<file path="src/rtl/uart_tx_cfg_if.sv">
// FIFO read-side handshake between the TX FIFO and the UART transmitter.
// The transmitter is the master: it issues the pop strobe and consumes data.
interface uart_tx_cfg_if #(
    parameter int DATA_W = 8
) ();
    logic [DATA_W-1:0] fifo_data;
    logic              fifo_empty;
    logic              fifo_rd;

    modport master (
        output fifo_rd,
        input  fifo_data,
        input  fifo_empty
    );

    modport slave (
        input  fifo_rd,
        output fifo_data,
        output fifo_empty
    );
endinterface

</file>
<file path="src/rtl/uart_tx_cfg.sv">
// Single-clock configurable UART transmitter: 5-8 data bits, optional
// even/odd parity, 1 or 2 stop bits, line break. Bit timing comes from an
// internal divider; frame configuration is latched once per frame.
module uart_tx_cfg #(
    parameter int DIV_W  = 16,
    parameter int DATA_W = 8
) (
    input  logic             clk_i,
    input  logic             rstn_i,
    input  logic             tx_en_i,
    input  logic [DIV_W-1:0] baud_div_i,
    input  logic [1:0]       data_bits_i,
    input  logic             parity_en_i,
    input  logic             parity_odd_i,
    input  logic             stop2_i,
    input  logic             break_i,
    uart_tx_cfg_if.master    fifo_if,
    output logic             tx_o,
    output logic             busy_o,
    output logic             done_o,
    output logic [1:0]       tx_stat_o
);

    typedef enum logic [2:0] {
        IDLE,
        FETCH,
        LOAD,
        START,
        DATA,
        PARITY,
        STOP
    } state_e;

    state_e            state_q;
    logic              tx_q;
    logic              fifo_rd_q;
    logic              busy_q;
    logic              done_q;
    logic [DIV_W-1:0]  cnt_q;
    logic [DIV_W-1:0]  div_q;
    logic [DATA_W-1:0] shift_q;
    logic [3:0]        nbits_q;
    logic [3:0]        bit_idx_q;
    logic              stop_idx_q;
    logic              par_en_q;
    logic              stop2_q;
    logic              par_q;

    logic [DATA_W-1:0] load_mask;
    logic              bit_end;
    logic [DIV_W-1:0]  cnt_next;
    logic              last_data;
    logic              last_stop;
    logic              div_zero;
    logic              can_start;

    assign bit_end   = (cnt_q == div_q);
    assign cnt_next  = bit_end ? '0 : cnt_q + DIV_W'(1);
    assign last_data = (bit_idx_q == nbits_q - 4'd1);
    assign last_stop = (stop_idx_q == stop2_q);
    assign div_zero  = (div_q == '0);
    assign can_start = tx_en_i && !fifo_if.fifo_empty && !break_i;

    // Mask of the data bits that belong to the frame being loaded.
    always_comb begin
        load_mask = '0;
        for (int unsigned i = 0; i < DATA_W; i++) begin
            if (i < (32'd5 + 32'(data_bits_i))) begin
                load_mask[i] = 1'b1;
            end
        end
    end

    // Frame sequencer; every output is a register updated here. done_q is
    // raised one cycle early (or on entry when a bit lasts one cycle) so the
    // pulse lands on the last cycle of the last stop bit.
    always_ff @(posedge clk_i or negedge rstn_i) begin
        if (!rstn_i) begin
            state_q    <= IDLE;
            tx_q       <= 1'b1;
            fifo_rd_q  <= 1'b0;
            busy_q     <= 1'b0;
            done_q     <= 1'b0;
            cnt_q      <= '0;
            div_q      <= '0;
            shift_q    <= '0;
            nbits_q    <= '0;
            bit_idx_q  <= '0;
            stop_idx_q <= 1'b0;
            par_en_q   <= 1'b0;
            stop2_q    <= 1'b0;
            par_q      <= 1'b0;
        end else begin
            fifo_rd_q <= 1'b0;
            done_q    <= 1'b0;
            unique case (state_q)
                IDLE: begin
                    tx_q  <= ~break_i;
                    cnt_q <= '0;
                    if (can_start) begin
                        state_q   <= FETCH;
                        fifo_rd_q <= 1'b1;
                    end
                end
                FETCH: begin
                    state_q <= LOAD;
                end
                LOAD: begin
                    shift_q    <= fifo_if.fifo_data;
                    div_q      <= baud_div_i;
                    nbits_q    <= 4'd5 + {2'b00, data_bits_i};
                    par_en_q   <= parity_en_i;
                    stop2_q    <= stop2_i;
                    par_q      <= (^(fifo_if.fifo_data & load_mask)) ^ parity_odd_i;
                    busy_q     <= 1'b1;
                    cnt_q      <= '0;
                    bit_idx_q  <= '0;
                    stop_idx_q <= 1'b0;
                    tx_q       <= 1'b0;
                    state_q    <= START;
                end
                START: begin
                    cnt_q <= cnt_next;
                    if (bit_end) begin
                        state_q   <= DATA;
                        bit_idx_q <= '0;
                        tx_q      <= shift_q[0];
                    end
                end
                DATA: begin
                    cnt_q <= cnt_next;
                    if (bit_end) begin
                        if (last_data) begin
                            stop_idx_q <= 1'b0;
                            if (par_en_q) begin
                                state_q <= PARITY;
                                tx_q    <= par_q;
                            end else begin
                                state_q <= STOP;
                                tx_q    <= 1'b1;
                                done_q  <= !stop2_q && div_zero;
                            end
                        end else begin
                            bit_idx_q <= bit_idx_q + 4'd1;
                            shift_q   <= shift_q >> 1;
                            tx_q      <= shift_q[1];
                        end
                    end
                end
                PARITY: begin
                    cnt_q <= cnt_next;
                    if (bit_end) begin
                        state_q    <= STOP;
                        stop_idx_q <= 1'b0;
                        tx_q       <= 1'b1;
                        done_q     <= !stop2_q && div_zero;
                    end
                end
                STOP: begin
                    cnt_q <= cnt_next;
                    if (last_stop && !div_zero && (cnt_q == div_q - DIV_W'(1))) begin
                        done_q <= 1'b1;
                    end
                    if (bit_end) begin
                        if (!last_stop) begin
                            stop_idx_q <= 1'b1;
                            done_q     <= div_zero;
                        end else if (can_start) begin
                            state_q   <= FETCH;
                            fifo_rd_q <= 1'b1;
                        end else begin
                            state_q <= IDLE;
                            busy_q  <= 1'b0;
                            tx_q    <= ~break_i;
                        end
                    end
                end
                default: begin
                    state_q <= IDLE;
                end
            endcase
        end
    end

    assign tx_o            = tx_q;
    assign fifo_if.fifo_rd = fifo_rd_q;
    assign busy_o          = busy_q;
    assign done_o          = done_q;
    assign tx_stat_o       = {done_q, busy_q};

endmodule

</file>
<file path="src/flat_wrapper.sv">
// flat-port wrapper written by rule: the top's interface ports become plain ports
module uart_tx_cfg_flat 
#(
    parameter int DIV_W  = 16,
    parameter int DATA_W = 8
)
  (clk_i, rstn_i, tx_en_i, baud_div_i, data_bits_i, parity_en_i, parity_odd_i, stop2_i, break_i, tx_o, busy_o, done_o, tx_stat_o, fifo_if_fifo_rd, fifo_if_fifo_data, fifo_if_fifo_empty);
  uart_tx_cfg_if #(.DATA_W(DATA_W)) fifo_if_i ();
  input  logic clk_i;
  input  logic rstn_i;
  input  logic tx_en_i;
  input  logic [DIV_W-1:0] baud_div_i;
  input  logic [1:0] data_bits_i;
  input  logic parity_en_i;
  input  logic parity_odd_i;
  input  logic stop2_i;
  input  logic break_i;
  output logic tx_o;
  output logic busy_o;
  output logic done_o;
  output logic [1:0] tx_stat_o;
  output wire logic [$bits(fifo_if_i.fifo_rd)-1:0] fifo_if_fifo_rd;
  input wire logic [$bits(fifo_if_i.fifo_data)-1:0] fifo_if_fifo_data;
  input wire logic [$bits(fifo_if_i.fifo_empty)-1:0] fifo_if_fifo_empty;
  assign fifo_if_fifo_rd = fifo_if_i.fifo_rd;
  assign fifo_if_i.fifo_data = fifo_if_fifo_data;
  assign fifo_if_i.fifo_empty = fifo_if_fifo_empty;
  uart_tx_cfg #(.DIV_W(DIV_W), .DATA_W(DATA_W)) u_core (.clk_i(clk_i), .rstn_i(rstn_i), .tx_en_i(tx_en_i), .baud_div_i(baud_div_i), .data_bits_i(data_bits_i), .parity_en_i(parity_en_i), .parity_odd_i(parity_odd_i), .stop2_i(stop2_i), .break_i(break_i), .fifo_if(fifo_if_i), .tx_o(tx_o), .busy_o(busy_o), .done_o(done_o), .tx_stat_o(tx_stat_o));
endmodule
</file>
<file path="config.mk">
export PLATFORM = asap7
export DESIGN_NAME = uart_tx_cfg_flat
export DESIGN_NICKNAME = d
export VERILOG_FILES = /design/src/rtl/uart_tx_cfg_if.sv /design/src/rtl/uart_tx_cfg.sv /design/src/flat_wrapper.sv
export SDC_FILE = /design/constraint.sdc
export NUM_CORES = 1
export LEC_CHECK = 0
export CORE_MARGIN = 2.5
export CORE_UTILIZATION = 43
export CORNER = TC
export DETAILED_ROUTE_END_ITERATION = 6
export DONT_BUFFER_PORTS = 1
export GPL_TIMING_DRIVEN = 1
export HOLD_SLACK_MARGIN = 3.0
export PLACE_DENSITY_LB_ADDON = 0.25
export SLEW_MARGIN = 30
export SYNTH_ARGS = -nofsm -noshare
export SYNTH_HDL_FRONTEND = slang
export SYNTH_SLANG_ARGS = --single-unit
</file>
<file path="constraint.sdc">
# times in ps, capacitances in fF
create_clock -name clk_i -period 380 [get_ports clk_i]
set_input_delay 95 -clock clk_i [delete_from_list [all_inputs] [get_ports clk_i]]
set_output_delay 95 -clock clk_i [all_outputs]
set_load 5 [all_outputs]
</file>
<file path="asap7_excerpts/config.mk">
# From asap7/config.mk (excerpt)
# The design's config.mk overrides what is set with ?=.
export DONT_USE_CELLS          = *x1p*_ASAP7* *xp*_ASAP7*
export DONT_USE_CELLS          += SDF* ICG*
export IO_PLACER_H             ?= M4
export IO_PLACER_V             ?= M5
export MIN_ROUTING_LAYER       ?= M2
export MIN_CLK_ROUTING_LAYER   ?= M4
export MAX_ROUTING_LAYER       ?= M7
</file>
<file path="asap7_excerpts/tech.lef">
# From asap7/lef/asap7_tech_1x_201209.lef (excerpt)
LAYER M2
  TYPE ROUTING ;
  DIRECTION HORIZONTAL ;
  WIDTH 0.018 ;
  PITCH 0.045 0.036 ;
END M2
LAYER M3
  TYPE ROUTING ;
  DIRECTION VERTICAL ;
  PITCH 0.036 ;
  WIDTH 0.018 ;
END M3
LAYER M4
  TYPE ROUTING ;
  DIRECTION HORIZONTAL ;
  PITCH 0.048 ;
  WIDTH 0.024 ;
END M4
LAYER M5
  TYPE ROUTING ;
  DIRECTION VERTICAL ;
  PITCH 0.048 ;
  WIDTH 0.024 ;
END M5
LAYER M6
  TYPE ROUTING ;
  DIRECTION HORIZONTAL ;
  PITCH 0.064 ;
  WIDTH 0.032 ;
END M6
LAYER M7
  TYPE ROUTING ;
  DIRECTION VERTICAL ;
  PITCH 0.064 ;
  WIDTH 0.032 ;
  TYPE ROUTING ;
  DIRECTION VERTICAL ;
END M7
# From asap7/lef/asap7sc7p5t_28_R_1x_220121a.lef (excerpt)
SITE asap7sc7p5t
  CLASS CORE ;
  SIZE 0.054 BY 0.270 ;
END asap7sc7p5t
</file>
<file path="asap7_excerpts/setRC.tcl">
# From asap7/setRC.tcl (excerpt)
# Resistance in kohm and capacitance in fF, per um of wire. Final timing uses extracted values instead.
set_layer_rc -layer M2 -resistance 4.62311E-02 -capacitance 1.84542E-01
set_layer_rc -layer M3 -resistance 3.63251E-02 -capacitance 1.53955E-01
set_layer_rc -layer M4 -resistance 2.03083E-02 -capacitance 1.89434E-01
set_layer_rc -layer M5 -resistance 1.93005E-02 -capacitance 1.71593E-01
set_layer_rc -layer M6 -resistance 1.18619E-02 -capacitance 1.76146E-01
set_layer_rc -layer M7 -resistance 1.25311E-02 -capacitance 1.47030E-01
set_wire_rc -signal -resistance 3.23151E-02 -capacitance 1.73323E-01
set_wire_rc -clock -resistance 5.13971E-02 -capacitance 1.44549E-01
</file>
<file path="asap7_excerpts/cells.lib">
/* Excerpt of the cell library that the flow read, with its values unchanged. Cells: for some kinds
   of gate, the type with the most instances after synthesis (run 1). It also covers part of the
   worst setup path after layout (run 1). Delay tables are given for some arcs of that path, cut to
   the rows and columns near its slews and loads. Where several tables fit an arc's edges, the
   slowest sets its delay; tables that set no delay on this path are left out. All files have the
   units and conditions of the first. Everything else is left out. */
/* asap7/lib/NLDM/asap7sc7p5t_AO_RVT_TT_nldm_211120.lib.gz */
library (asap7sc7p5t_AO_RVT_TT_nldm_211120) {
  delay_model : table_lookup;
  capacitive_load_unit (1,ff);
  leakage_power_unit : "1pW";
  time_unit : "1ps";
  voltage_unit : "1V";
  nom_temperature : 25;
  nom_voltage : 0.7;
  operating_conditions (PVT_0P7V_25C) {
    process : 1;
    temperature : 25;
    voltage : 0.7;
  }
  lu_table_template (delay_template_7x7_x1) {
    variable_1 : input_net_transition;
    variable_2 : total_output_net_capacitance;
  }
  cell (AO21x1_ASAP7_75t_R) {
    area : 0.08748;
    leakage_power () {
      value : 121.333;
    }
    pin (Y) {
      direction : output;
      function : "(A1 * A2) + (B)";
      timing () {
        related_pin : "A2";
        timing_sense : positive_unate;
        timing_type : combinational;
        cell_fall (delay_template_7x7_x1) {
          index_1 ("10, 20, 40");
          index_2 ("0.72, 1.44, 2.88");
          values ( \
            "20.3209, 23.341, 28.467", \
            "23.3386, 26.3504, 31.5679", \
            "28.2761, 31.4172, 36.8163" \
          );
        }
      }
    }
    pin (A1) {
      direction : input;
      capacitance : 0.556025;
    }
    pin (A2) {
      direction : input;
      capacitance : 0.57002;
    }
    pin (B) {
      direction : input;
      capacitance : 0.570737;
    }
  }
}
/* asap7/lib/NLDM/asap7sc7p5t_INVBUF_RVT_TT_nldm_220122.lib.gz */
library (asap7sc7p5t_INVBUF_RVT_TT_nldm_211120) {
  cell (INVx1_ASAP7_75t_R) {
    area : 0.04374;
    leakage_power () {
      value : 51.1588;
    }
    pin (Y) {
      direction : output;
      function : "!A";
    }
    pin (A) {
      direction : input;
      capacitance : 0.619928;
    }
  }
}
/* asap7/lib/NLDM/asap7sc7p5t_OA_RVT_TT_nldm_211120.lib.gz */
library (asap7sc7p5t_OA_RVT_TT_nldm_211120) {
  lu_table_template (delay_template_7x7_x1) {
    variable_1 : input_net_transition;
    variable_2 : total_output_net_capacitance;
  }
  cell (OAI21x1_ASAP7_75t_R) {
    area : 0.11664;
    pin (Y) {
      direction : output;
      function : "(!A1 * !A2) + (!B)";
      timing () {
        related_pin : "B";
        timing_sense : negative_unate;
        timing_type : combinational;
        when : "(!A1 * A2)";
        cell_rise (delay_template_7x7_x1) {
          index_1 ("10, 20");
          index_2 ("0.72, 1.44, 2.88");
          values ( \
            "7.60253, 9.22537, 12.1412", \
            "10.0604, 12.2765, 15.8883" \
          );
        }
      }
    }
    pin (A1) {
      direction : input;
      capacitance : 1.1124;
    }
    pin (A2) {
      direction : input;
      capacitance : 0.952497;
    }
    pin (B) {
      direction : input;
      capacitance : 1.25069;
    }
  }
}
/* asap7/lib/NLDM/asap7sc7p5t_SEQ_RVT_TT_nldm_220123.lib */
library (asap7sc7p5t_SEQ_RVT_TT_nldm_220123) {
  lu_table_template (delay_template_7x7) {
    variable_1 : input_net_transition;
    variable_2 : total_output_net_capacitance;
  }
  cell (DFFASRHQNx1_ASAP7_75t_R) {
    area : 0.37908;
    leakage_power () {
      value : 288.555;
    }
    pin (QN) {
      direction : output;
      function : "IQN";
      timing () {
        related_pin : "CLK";
        timing_sense : non_unate;
        timing_type : rising_edge;
        cell_fall (delay_template_7x7) {
          index_1 ("10, 20, 40, 80");
          index_2 ("2.88, 5.76");
          values ( \
            "68.9454, 82.3745", \
            "72.3062, 85.7377", \
            "77.9739, 91.4094", \
            "86.1947, 99.6339" \
          );
        }
      }
    }
    pin (CLK) {
      direction : input;
      capacitance : 0.462899;
    }
    pin (D) {
      direction : input;
      capacitance : 0.561679;
    }
    pin (RESETN) {
      direction : input;
      capacitance : 0.73979;
    }
    pin (SETN) {
      direction : input;
      capacitance : 1.07945;
    }
    ff (IQN,IQNN) {
      clear : "!SETN";
      clocked_on : "CLK";
      next_state : "!D";
      preset : "!RESETN";
    }
  }
}
/* asap7/lib/NLDM/asap7sc7p5t_SIMPLE_RVT_TT_nldm_211120.lib.gz */
library (asap7sc7p5t_SIMPLE_RVT_TT_nldm_211120) {
  lu_table_template (delay_template_7x7_x1) {
    variable_1 : input_net_transition;
    variable_2 : total_output_net_capacitance;
  }
  cell (AND3x1_ASAP7_75t_R) {
    area : 0.08748;
    leakage_power () {
      value : 100.76;
    }
    pin (Y) {
      direction : output;
      function : "(A * B * C)";
    }
    pin (A) {
      direction : input;
      capacitance : 0.589755;
    }
    pin (B) {
      direction : input;
      capacitance : 0.553015;
    }
    pin (C) {
      direction : input;
      capacitance : 0.55229;
    }
  }
  cell (NAND2x1_ASAP7_75t_R) {
    area : 0.08748;
    leakage_power () {
      value : 91.2355;
    }
    pin (Y) {
      direction : output;
      function : "(!A) + (!B)";
    }
    pin (A) {
      direction : input;
      capacitance : 0.990183;
    }
    pin (B) {
      direction : input;
      capacitance : 0.990331;
    }
  }
  cell (OR4x1_ASAP7_75t_R) {
    area : 0.10206;
    pin (Y) {
      direction : output;
      function : "(A) + (B) + (C) + (D)";
      timing () {
        related_pin : "D";
        timing_sense : positive_unate;
        timing_type : combinational;
        cell_fall (delay_template_7x7_x1) {
          index_1 ("5, 10, 20");
          index_2 ("0.72, 1.44, 2.88, 5.76, 11.52");
          values ( \
            "36.674, 40.7448, 47.3437, 58.3922, 78.1093", \
            "37.6846, 41.7428, 48.3407, 59.393, 79.099", \
            "39.549, 43.6281, 50.2253, 61.2706, 80.98" \
          );
        }
      }
    }
    pin (A) {
      direction : input;
      capacitance : 0.596175;
    }
    pin (B) {
      direction : input;
      capacitance : 0.551855;
    }
    pin (C) {
      direction : input;
      capacitance : 0.547777;
    }
    pin (D) {
      direction : input;
      capacitance : 0.567232;
    }
  }
  cell (OR4x2_ASAP7_75t_R) {
    area : 0.11664;
    pin (Y) {
      direction : output;
      function : "(A) + (B) + (C) + (D)";
      timing () {
        related_pin : "C";
        timing_sense : positive_unate;
        timing_type : combinational;
        cell_fall (delay_template_7x7_x1) {
          index_1 ("40, 80");
          index_2 ("2.88, 5.76, 11.52");
          values ( \
            "56.399, 63.8025, 75.8111", \
            "63.4985, 71.0596, 83.1604" \
          );
        }
      }
    }
    pin (A) {
      direction : input;
      capacitance : 0.594252;
    }
    pin (B) {
      direction : input;
      capacitance : 0.551577;
    }
    pin (C) {
      direction : input;
      capacitance : 0.548324;
    }
    pin (D) {
      direction : input;
      capacitance : 0.565738;
    }
  }
  cell (XOR2x2_ASAP7_75t_R) {
    area : 0.16038;
    pin (Y) {
      direction : output;
      function : "(A * !B) + (!A * B)";
      timing () {
        related_pin : "A";
        timing_sense : positive_unate;
        timing_type : combinational;
        when : "!B";
        cell_fall (delay_template_7x7_x1) {
          index_1 ("20, 40, 80");
          index_2 ("1.44, 2.88");
          values ( \
            "30.7629, 34.3756", \
            "37.2892, 40.904", \
            "47.2866, 51.0769" \
          );
        }
      }
    }
    pin (A) {
      direction : input;
      capacitance : 0.920837;
    }
    pin (B) {
      direction : input;
      capacitance : 0.972031;
    }
  }
}
</file>
## Word-level counts from Yosys, hierarchy flattened

Index checks and enable logic that the tools add are counted.
W data, S select, Z words.

- Input port bits: 34
- Output and inout port bits: 6
- Word-level logic and storage cells: 135
- Bits in registers: 59

- $lt $le $gt $ge: 8
- Reductions and logical operators: 26
- Add/sub/neg operators: 6
- Equality and inequality tests: 20
- Bitwise operators: 3
- Muxes and demuxes: 58

Operator list:

| kind | count |
|---|---|
| $lt A3 B32 Y1 const A | 4 |
| $lt A1 B32 Y1 const A | 2 |
| $lt A2 B32 Y1 const A | 2 |
| $mux W1 | 35 |
| $eq A16 B16 Y1 | 2 |
| $pmux W16 S2 | 1 |
| $mux W3 | 7 |
| $pmux W3 S7 | 1 |
| $add A16 B1 Y16 const B | 1 |
| $logic_not A16 Y1 | 1 |
| $mux W16 | 1 |
| $mux W8 | 2 |
| $pmux W8 S2 | 1 |
| $sub A16 B1 Y16 const B | 1 |
| $ne A2 B1 Y1 const B | 7 |
| $reduce_and A7 Y1 | 2 |
| $mux W4 | 3 |
| $pmux W4 S3 | 1 |
| $eq A3 B3 Y1 const B | 3 |
| $add A3 B2 Y4 const A | 2 |
| $and A8 B8 Y8 | 1 |
| $reduce_and A4 Y1 | 2 |
| $reduce_xor A8 Y1 | 1 |
| $eq A3 B2 Y1 const B | 2 |
| 24 further kinds | 36 |

## Logic depth before layout (Yosys ltp)

Gate-level depths: netlist (run 1).

- Word-level depth: 8
- Depth in mapped cells: 9
- Gate-level depth less buffers: 6

## Worst setup path before layout (run 1)

Ideal clock, no wire load.

- Kind: reg2reg
- Start: reg u_core.div_q[2]
- End: reg u_core.shift_q[1]
- Data arrival time: 310.1 ps
- Period minus slack after synthesis: 337.8 ps
- Setup time: 27.7 ps
- Cell stages (with the launch flop): 8
- Required time: 352.3 ps
- Buffers on the path: 1
- Path slack: 42.2 ps
- Cell sequence: DFFASRHQNx1 > XOR2x2 > OR4x1 > OR4x1 > BUFx2 > OR4x2 > AO21x1 > OAI21x1

- Longest elaborated chain between the ends: 3

RTL lines:

| what | line | text |
|---|---|---|
| from (decl) | uart_tx_cfg.sv:40 | `logic [DIV_W-1:0] div_q;` |
| from (signal assigned) | uart_tx_cfg.sv:110 | `div_q <= baud_div_i;` |
| $eq A16 B16 Y1 | uart_tx_cfg.sv:57 | `assign bit_end = (cnt_q == div_q);` |
| $ne A2 B1 Y1 (no line) | n/a |  |
| $reduce_and A3 Y1 (no line) | n/a |  |
| to (signal assigned) | uart_tx_cfg.sv:109 | `shift_q <= fifo_if.fifo_data;` |
| to (signal assigned) | uart_tx_cfg.sv:145 | `shift_q <= shift_q >> 1;` |
| to (decl) | uart_tx_cfg.sv:41 | `logic [DATA_W-1:0] shift_q;` |

Every way passes these cells.
A chain may end at the register's enable or synchronous reset.

## Final worst setup path (run 1)

- Start: reg u_core.cnt_q[6]
- End: reg u_core.shift_q[4]

- Longest elaborated chain between the ends: 3

RTL lines:

| what | line | text |
|---|---|---|
| from (decl) | uart_tx_cfg.sv:39 | `logic [DIV_W-1:0] cnt_q;` |
| from (signal assigned) | uart_tx_cfg.sv:123 | `cnt_q <= cnt_next;` |
| from (signal assigned) | uart_tx_cfg.sv:131 | `cnt_q <= cnt_next;` |
| from (signal assigned) | uart_tx_cfg.sv:151 | `cnt_q <= cnt_next;` |
| $eq A16 B16 Y1 | uart_tx_cfg.sv:57 |  |
| $ne A2 B1 Y1 (no line) | n/a |  |
| $reduce_and A3 Y1 (no line) | n/a |  |

Every way passes these cells.

## Cells and area after synthesis (run 1), for the excerpt's cell types

Cells by type:

| cell | count | area of all instances (um^2) |
|---|---|---|
| DFFASRHQNx1 | 59 | 22.366 |
| AO21x1 | 35 | 3.062 |
| INVx1 | 30 | 1.312 |
| AND3x1 | 28 | 2.449 |
| NAND2x1 | 28 | 2.449 |
| XOR2x2 | 21 | 3.368 |
| OAI21x1 | 19 | 2.216 |
| OR4x1 | 11 | 1.123 |
| OR4x2 | 1 | 0.117 |
| other types (29) | 181 | 20.383 |
| all cells | 413 | 58.845 |

## Cell delays on the worst setup path of the routed design (run 1)

Loads are pin plus wire capacitance. Wire resistance can move a delay away from a plain table lookup.

- Kind: reg2reg
- Launch clock arrival: 63.1 ps

Arc by arc:

| cell | pins | edges | input wire delay (ps) | input slew (ps) | fanout | load (fF) | arc delay (ps) |
|---|---|---|---|---|---|---|---|
| DFFASRHQNx1 | CLK -> QN | rise -> fall | 0.0 | 23.3 | 5 | 4.38 | 80.1 |
| XOR2x2 | A -> Y | fall -> fall | 0.2 | 49.9 | 2 | 1.83 | 40.7 |
| OR4x1 | D -> Y | fall -> fall | 0.3 | 14.1 | 1 | 0.65 | 38.0 |
| OR4x1 | D -> Y | fall -> fall | 0.0 | 13.2 | 8 | 6.70 | 62.4 |
| OR4x2 | C -> Y | fall -> fall | 1.4 | 56.7 | 8 | 7.23 | 69.5 |
| AO21x1 | A2 -> Y | fall -> fall | 0.8 | 39.5 | 1 | 1.51 | 31.5 |
| OAI21x1 | B -> Y | fall -> rise | 0.2 | 15.9 | 1 | 0.66 | 8.9 |

- Data arrival time: 397.2 ps
- Required time: 424.1 ps
- Path slack: 26.9 ps

==> flow_summary.toml, run 1 <==
[status]
status = "completed"

[flow_run]
drv_cap = 0

[yosys]
yosysWarnings = 1
synth.distinct_cells = 38
avgSynthCellArea_sq_um = 0.142
yosysTopAreaCell = "DFFASRHQNx1"
synth_seq_area_share_pct = 38.0
ys_ff_latch = 59
syn_area_sq_um = 58.8
yosysTopAreaCellShare_pct = 38.0
synth_area_leaders = "DFFASRHQNx1, XNOR2x2, XOR2x2"
synthCells = 413

[route]
dr.pass1.iters = 4
num_vias = 4017
wl_per_cell_um = 2.21
ant_nets = 0
viasPerCell = 7.04
drcViolationCount = 0
routed_wl_um = 1260
initialDrtViolationCount = 74

[floorplanning]
core_sq_um = 132
start_util_pct = 44.7
die_h_um = 16.7
io_pins = 40
die_w_um = 16.7
dieArea_sq_um = 279
rows = 42

[timing]
period_minus_slack_ps = 353
rsz0062_at_grt = "no"
setup_viol = 0
final_hold_viol_count = 0
finalCritPeriodShare_pct = 92.9
max_slew_margin_pct = 68.2
drv_slew = 0
skew_ps = 4.97
tns_ps = 0
fmax_mhz = 2830
setup_ws_ps = 26.9
worst_pin_slew_ps = 102
holdWs_ps = 7.59

[placement]
dp_cells = 549
gp_congestion = 0.532
io_buffers = 0
dp_hpwl_um = 937
pre_cts_slack_ps = 28.4

[pwr]
p_per_area_nw_per_um2 = 14300
p_leak_uw = 0.0479
ir_drop_uv = 2880
p_total_uw = 941

[critical_path]
end_kind = "flip-flop"
crit-reg2reg-launch = "u_core.cnt_q[6]"
cp.depth = 6
crit_type = "reg -> reg"
r2r-end = "u_core.shift_q[4]"
timing.critical_path.buf_inv = 0
r2r_cells = 6
path_cells = "XOR2x2 > OR4x1 > OR4x1 > OR4x2 > AO21x1 > OAI21x1"
slowest_stage = "DFFASRHQNx1"
crit_top_cell = "OR4x1"
rrSetupSlack_ps = 27
worstSetupStartpointType = "flip-flop"
max_stage_delay_ps = 80
critPathTopFamily = "simple AND/OR/NAND/NOR gates"
worstPathRequired_ps = 424
crit_arrival_ps = 397
cp_max_fo = 8

[finish]
nFillCells = 725
nets = 516
antenna_cells = 0
stdcell_count = 571
layout_common_cells = "DFFASRHQNx1, TIEHIx1, AO21x1"
drive_gt1_share_pct = 29.8
syn2layout_area_growth_pct = 11.8

[grt]
grt_pass1_vias = 3753
grt_max_degree = 60
grt_use_total_pct = 5.41
grt_first_pass_wirelength_um = 1920
overflow = 0

[clocking]
cts-root-buf = "BUFx4"
cts_sinks = 59
cts.path.max_buffers = 2
cts_setup_buffers = 0
clock_latency_ps = 63
cts_buffers = 9
clk_pin_slew_ps = 23
cts_resized = 0
cts_tree = "built"
cts_max_level = 3

[hold_path]
hold_class = "in -> async"
## how the worst max path moves through the flow
stage / start / endpoint / slack, ps
2_1_floorplan: u_core.div_q[2] / u_core.shift_q[1] / 42
3_3_place_gp: u_core.cnt_q[2] / u_core.shift_q[1] / 32
3_5_place_dp: u_core.div_q[2] / u_core.shift_q[4] / 28
4_1_cts: u_core.cnt_q[6] / u_core.shift_q[4] / 30
5_1_grt: u_core.cnt_q[6] / u_core.shift_q[6] / 19
6_report: u_core.cnt_q[6] / u_core.shift_q[4] / 27
## repair_timing
item                                   CTS  global route
setup endpoints to repair                0             0
hold buffers                             0             6
endpoints found under the hold margin    0            22
## final cells by class
type                       count  area [sq um]  area share [%]
clock inverter                 4         0.365           0.554
inverter                      30          1.31            2.00
clock buffer                  12          1.50            2.28
timing repair buffer          20          1.78            2.70
tap                           84          2.45            3.72
multi-input combinational    303          33.4            50.8
tie                           59          2.58            3.92
sequential                    59          22.4            34.0
## metrics by stage
| step | instance area, sq um | util [%] |
|---|---|---|
| after floorplan | 61.4 | - |
| final | 65.8 | 50.0 |
| after global routing | 65.8 | 50.0 |
| after detailed placement | 63.5 | 48.2 |
| after CTS | 65.3 | 49.6 |
| after global placement | 63.5 | 48.2 |
## cell usage after synthesis, drive strengths merged
library cell and count:
OA21 19, DFFASRHQN 59, AND4 5, OAI21 19, AO21 36, AO22 1, AO33 1, XOR2 23
OR2 6, AOI21 3, NAND2 29, INV 30, OR4 12, AND2 24, NOR3 5, AOI211 1
AOI22 2, OA211 5, BUF 20, OR3 19, AO211 1, AND3 28, NOR2 18, OR5 4
AO221 4, AND5 7, AO32 2, AO31 2, TIEHI 1, OA31 1, XNOR2 26
## metal layers
| layer | global-route usage, % | up-vias | wire length, um |
|---|---|---|---|
| M2 | 11.1 | 2258 | 455 |
| M3 | 11.0 | 218 | 638 |
| M7 | 0 | - | 0 |
| M4 | 2.09 | 31 | 126 |
| M1 | - | 1510 | - |
| M5 | 2.11 | 0 | 44 |
| M6 | 0 | 0 | 0 |
## state kept, by name, summed over array words and instances, names as in the netlist, 3 cells and up
| register | flops |
|---|---|
| u_core.cnt_q | 16 |
| u_core.div_q | 16 |
| u_core.shift_q | 8 |
| u_core.bit_idx_q | 4 |
| u_core.nbits_q | 4 |
| u_core.state_q | 3 |
## power by group
part,switching (uW),internal [uW],total [uW]
clock,74.8,78.6,153
sequential,72.1,245,317
combinational,222,248,471
## worst register-to-register path: stages, from the launching register on
cell,delay (ps)
DFFASRHQNx1,80
XOR2x2,41
OR4x1,38
OR4x1,63
OR4x2,71
AO21x1,32
OAI21x1,9
## cell families after synthesis
family / count (synthesis) / synth area share (%)
buf+inv: 50 / 5.13
flops: 59 / 38.0
other cells: 1 / 0.0743
compound gates: 97 / 18.2
simple gates: 157 / 25.1
xor+xnor: 49 / 13.4
No activity file was read; power rests on OpenSTA's default activity.
==> inputs of run 2 (changes only) <==
--- a/config.mk
+++ b/config.mk
@@ -6,13 +6,12 @@
 export NUM_CORES = 1
 export LEC_CHECK = 0
 export CORE_MARGIN = 2.5
-export CORE_UTILIZATION = 43
+export CORE_UTILIZATION = 35
 export CORNER = TC
 export DETAILED_ROUTE_END_ITERATION = 6
 export DONT_BUFFER_PORTS = 1
 export GPL_TIMING_DRIVEN = 1
 export HOLD_SLACK_MARGIN = 3.0
-export PLACE_DENSITY_LB_ADDON = 0.25
 export SLEW_MARGIN = 30
 export SYNTH_ARGS = -nofsm -noshare
 export SYNTH_HDL_FRONTEND = slang
==> run 2 against run 1 <==
Global-route usage down 0.84 points. Clock skew down 0.43 ps. Critical endpoint is now u_core.shift_q[7]. Utilization down 9.9 points. Total power down 1.0%. Setup slack worse by 2.4 ps. Sequential power about the same. Die area up 16%.
==> flow_summary.toml, run 2 (synthesis results as in run 1) <==
[critical_path]
path_cells = "XOR2x1 > OR4x1 > OR5x1 > OR4x2 > NAND2x2 > OAI21x1"
r2r_cells = 6
worstSetupStartpointType = "flip-flop"
crit_type = "reg -> reg"
rrSetupSlack_ps = 25
slowest_stage = "DFFASRHQNx1"
cp_max_fo = 8
critPathTopFamily = "simple AND/OR/NAND/NOR gates"
timing.critical_path.buf_inv = 0
max_stage_delay_ps = 86
worstPathRequired_ps = 436
crit_arrival_ps = 411
crit-reg2reg-launch = "u_core.cnt_q[8]"
end_kind = "flip-flop"
r2r-end = "u_core.shift_q[7]"

[floorplanning]
io_pins = 40
rows = 47
start_util_pct = 35.9
die_h_um = 18.0
die_w_um = 18.0
dieArea_sq_um = 323
core_sq_um = 164

[grt]
grt_busiest_layer = "M2"
grt_first_pass_wirelength_um = 1880
grt_pass1_vias = 3609
grt_use_total_pct = 4.57
grt_util_m2_pct = 9.19
m3_usage_pct = 9.14
overflow = 0
groute.layer.m4.usage_pct = 2.33
grt_max_degree = 60

[hold_path]
hold_class = "in -> async"

[route]
wl_per_cell_um = 2.10
dr.pass1.iters = 4
initialDrtViolationCount = 95
viasPerCell = 6.80
ant_nets = 0
num_vias = 3916
drcViolationCount = 0
routed_wl_um = 1210

[timing]
finalCritPeriodShare_pct = 93.6
max_slew_margin_pct = 65.9
drv_slew = 0
period_minus_slack_ps = 355
final_hold_viol_count = 0
tns_ps = 0
rsz0062_at_grt = "no"
fmax_mhz = 2810
setup_viol = 0
worst_pin_slew_ps = 109
skew_ps = 4.54

[pwr]
p_total_uw = 932
ir_drop_uv = 3130
p_leak_uw = 0.0474
p_per_area_nw_per_um2 = 14200

[finish]
multi_input_comb_area_sq_um = 33.4
drive_gt1_share_pct = 29.0
reg_top3 = "u_core.cnt_q (16), u_core.div_q (16), u_core.shift_q (8)"
antenna_cells = 0
nets = 511
fin_util_pct = 40.1
regArea_sq_um = 22.4
syn2layout_area_growth_pct = 11.5
nFillCells = 802
layout_common_cells = "DFFASRHQNx1, TIEHIx1, AO21x1"

[clocking]
cts_sinks = 59
cts_max_level = 3
cts_tree = "built"
cts-root-buf = "BUFx4"
cts.path.max_buffers = 2
clk_pin_slew_ps = 21
cts_resized = 0
cts_buffers = 9
clock_latency_ps = 64

[flow_run]
drv_cap = 0

[placement]
dp_hpwl_um = 932
io_buffers = 0
gp_congestion = 0.498

[status]
status = "completed"
-- run 2: through the flow --
stage	std cells	cell area, sq um	setup WS, ps	hold slack, ps
6_report	576	65.6	24.5	8.56
4_1_cts	575	65.6	26.9	6.43
2_1_floorplan	471	61.4	42.2	53.9
3_3_place_gp	559	63.8	27.7	56.3
3_5_place_dp	559	63.8	23.6	56.7
5_1_grt	576	65.6	15.0	4.65
-- run 2: worst max-delay path by stage --
stage | startpoint | end | slack, ps | cells past startpoint
2_1_floorplan | u_core.div_q[2] | u_core.shift_q[1] | 42 | 7
3_3_place_gp | u_core.cnt_q[8] | u_core.shift_q[1] | 28 | 6
3_5_place_dp | u_core.cnt_q[8] | u_core.shift_q[5] | 24 | 6
4_1_cts | u_core.cnt_q[8] | u_core.shift_q[6] | 27 | 6
5_1_grt | u_core.cnt_q[8] | u_core.shift_q[7] | 15 | 6
6_report | u_core.cnt_q[8] | u_core.shift_q[7] | 25 | 6
-- run 2: where the power goes --
group	internal, uW	switching, uW
logic	248	218
registers	245	71.4
clock network	78.6	70.0
total	572	359
-- run 2: cell type report --
cell class,count,area share [%]
tie cells,59,3.93
repair buffers,15,2.16
well taps,94,4.18
multi-input cells,303,50.9
clock inverters,3,0.333
inverters,30,2.00
clock buffers,13,2.40
flip-flops and latches,59,34.1
-- run 2: timing repair --
action / 4_1_cts / 5_1_grt
endpoints found under the setup margin: 0 / 0
hold buffers: 0 / 1
setup buffers: 0 / 0
hold endpoints to repair: 0 / 10
-- run 2: per-layer routing --
metal | wire length [um] | vias up | part of all wire (%)
M1 | - | 1500 | -
M2 | 447 | 2176 | 37
M3 | 604 | 184 | 50
M4 | 108 | 52 | 8.9
M5 | 50 | 2 | 4.1
M6 | 0 | 2 | 0
M7 | 0 | - | 0
==> inputs of run 3 (changes only) <==
==> constraint.sdc (replaced) <==
# times in ps, capacitances in fF
create_clock -name clk_i -period 440 [get_ports clk_i]
set_input_delay 110 -clock clk_i [delete_from_list [all_inputs] [get_ports clk_i]]
set_output_delay 110 -clock clk_i [all_outputs]
set_load 5 [all_outputs]
==> run 3 against run 2 <==
Sequential cell count unchanged. Non-clock buffer count shrank 9. First-iteration DRC count is 21% higher. Setup slack gained 45 ps. Utilization fell by 0.51 points. Via count rose by 1.2%. Global-route usage fell by 0.056 points. Final area down 1.3%. Total power decreased by 14%. Sequential share of layout area up 0.44 points. Largest cell class unchanged.
==> flow_summary.toml, run 3 (synthesis results as in run 1) <==
[floorplanning]
dieArea_sq_um = 323
io_pins = 40
core_sq_um = 164
die_w_um = 18.0
die_h_um = 18.0
start_util_pct = 35.9
rows = 47

[route]
num_vias = 3963
wl_m4_um = 115
drt-m2-wl_um = 425
drcViolationCount = 0
routed_wl_um = 1190
initialDrtViolationCount = 115
dr.pass1.iters = 4
wl_m3_um = 587
wl_per_cell_um = 2.10
viasPerCell = 7.00
ant_nets = 0

[clocking]
cts-root-buf = "BUFx4"
cts_sinks = 59
cts_resized = 0
hold_buffers = 0
clk_pin_slew_ps = 21
cts_tree = "built"
cts_setup_buffers = 0
clock_latency_ps = 63
cts.path.max_buffers = 2
cts_max_level = 3
cts_buffers = 9

[finish]
nFillCells = 813
reg_top3 = "u_core.cnt_q (16), u_core.div_q (16), u_core.shift_q (8)"
stdcell_count = 566
antenna_cells = 0
nets = 502
syn2layout_area_growth_pct = 10.1
drive_gt1_share_pct = 27.5
layout_common_cells = "DFFASRHQNx1, TIEHIx1, AO21x1"

[timing]
finalCritPeriodShare_pct = 84.2
final_hold_viol_count = 0
tns_ps = 0
rsz0062_at_grt = "no"
fmax_mhz = 2700
max_slew_margin_pct = 66.9
setup_viol = 0
skew_ps = 4.38
worst_pin_slew_ps = 106
period_minus_slack_ps = 371
drv_slew = 0

[hold_path]
hold_class = "in -> async"

[pwr]
ir_drop_uv = 2930
p_per_area_nw_per_um2 = 12300
p_leak_uw = 0.0459

[placement]
dp_hpwl_um = 918
dp_cells = 551
io_buffers = 0
gp_congestion = 0.518

[critical_path]
timing.critical_path.buf_inv = 0
rrSetupSlack_ps = 69
worstSetupStartpointType = "flip-flop"
crit-reg2reg-launch = "u_core.cnt_q[11]"
r2r_cells = 6
end_kind = "flip-flop"
critPathTopFamily = "simple AND/OR/NAND/NOR gates"
slowest_stage = "DFFASRHQNx1"
cp_max_fo = 10
worstPathRequired_ps = 485
crit_arrival_ps = 415
r2r-end = "u_core.done_o"
path_cells = "XOR2x1 > OR4x1 > OR5x1 > NOR2x1 > AND5x1 > AO33x2"
cp.depth = 6
crit_type = "reg -> reg"
max_stage_delay_ps = 93

[grt]
grt_use_total_pct = 4.51
grt_pass1_vias = 3586
overflow = 0
grt_first_pass_wirelength_um = 1850
grt_max_degree = 60

[status]
status = "completed"

[flow_run]
drv_cap = 0
-- run 3: cell types whose count changed in the layout (fill, tap and decap cells not counted), sizes merged --
cell / delta
BUF: -7
INV: -3
-- run 3: final cells by class --
cell class	count	area, sq um	share of cell area [%]
well taps	94	2.74	4.23
multi-input cells	303	33.4	51.6
flip-flops and latches	59	22.4	34.5
repair buffers	6	0.525	0.810
clock buffers	15	1.85	2.86
tie cells	59	2.58	3.98
inverters	30	1.31	2.03
-- run 3: power breakdown --
group	switching (uW)	internal, uW
combinational	178	204
sequential	71.6	212
clock	57.4	76.9
-- run 3: worst register-to-register path, stage delays in order (launching register included) --
cell         delay (ps)
DFFASRHQNx1          93
XOR2x1               37
OR4x1                39
OR5x1                65
NOR2x1               42
AND5x1               47
AO33x2               30
-- run 3: layer usage --
metal  part of all wire (%)  track usage (%)  vias up
M7                        0                0        -
M6                        0                0        0
M5                      5.1             1.94        0
M4                      9.7             2.12       58
M3                       49             8.87      205
M2                       36             9.15     2219
M1                        -                -     1481
-- run 3: how the worst max path moves through the flow --
stage	from	to	slack, ps
floorplan	u_core.div_q[2]	u_core.shift_q[1]	102
global placement	u_core.cnt_q[11]	u_core.done_o	78
detailed placement	u_core.cnt_q[11]	u_core.done_o	75
CTS	u_core.cnt_q[11]	u_core.done_o	73
global route	u_core.cnt_q[11]	u_core.done_o	62
finish	u_core.cnt_q[11]	u_core.done_o	69
-- run 3: stage by stage --
| stage | power, uW | hold slack [ps] | setup WS [ps] | cell area (sq um) | util (%) |
|---|---|---|---|---|---|
| final | 800 | 22.8 | 69.3 | 64.8 | 39.6 |
| after global routing | 830 | 17.7 | 62.5 | 64.8 | 39.6 |
| after CTS | 804 | 20.8 | 72.5 | 64.8 | 39.6 |
| after detailed placement | 669 | 56.5 | 75.1 | 62.9 | 38.4 |
| after global placement | 666 | 56.2 | 78.5 | 62.9 | 38.4 |
| after floorplan | 636 | 53.9 | 102 | 61.4 | - |
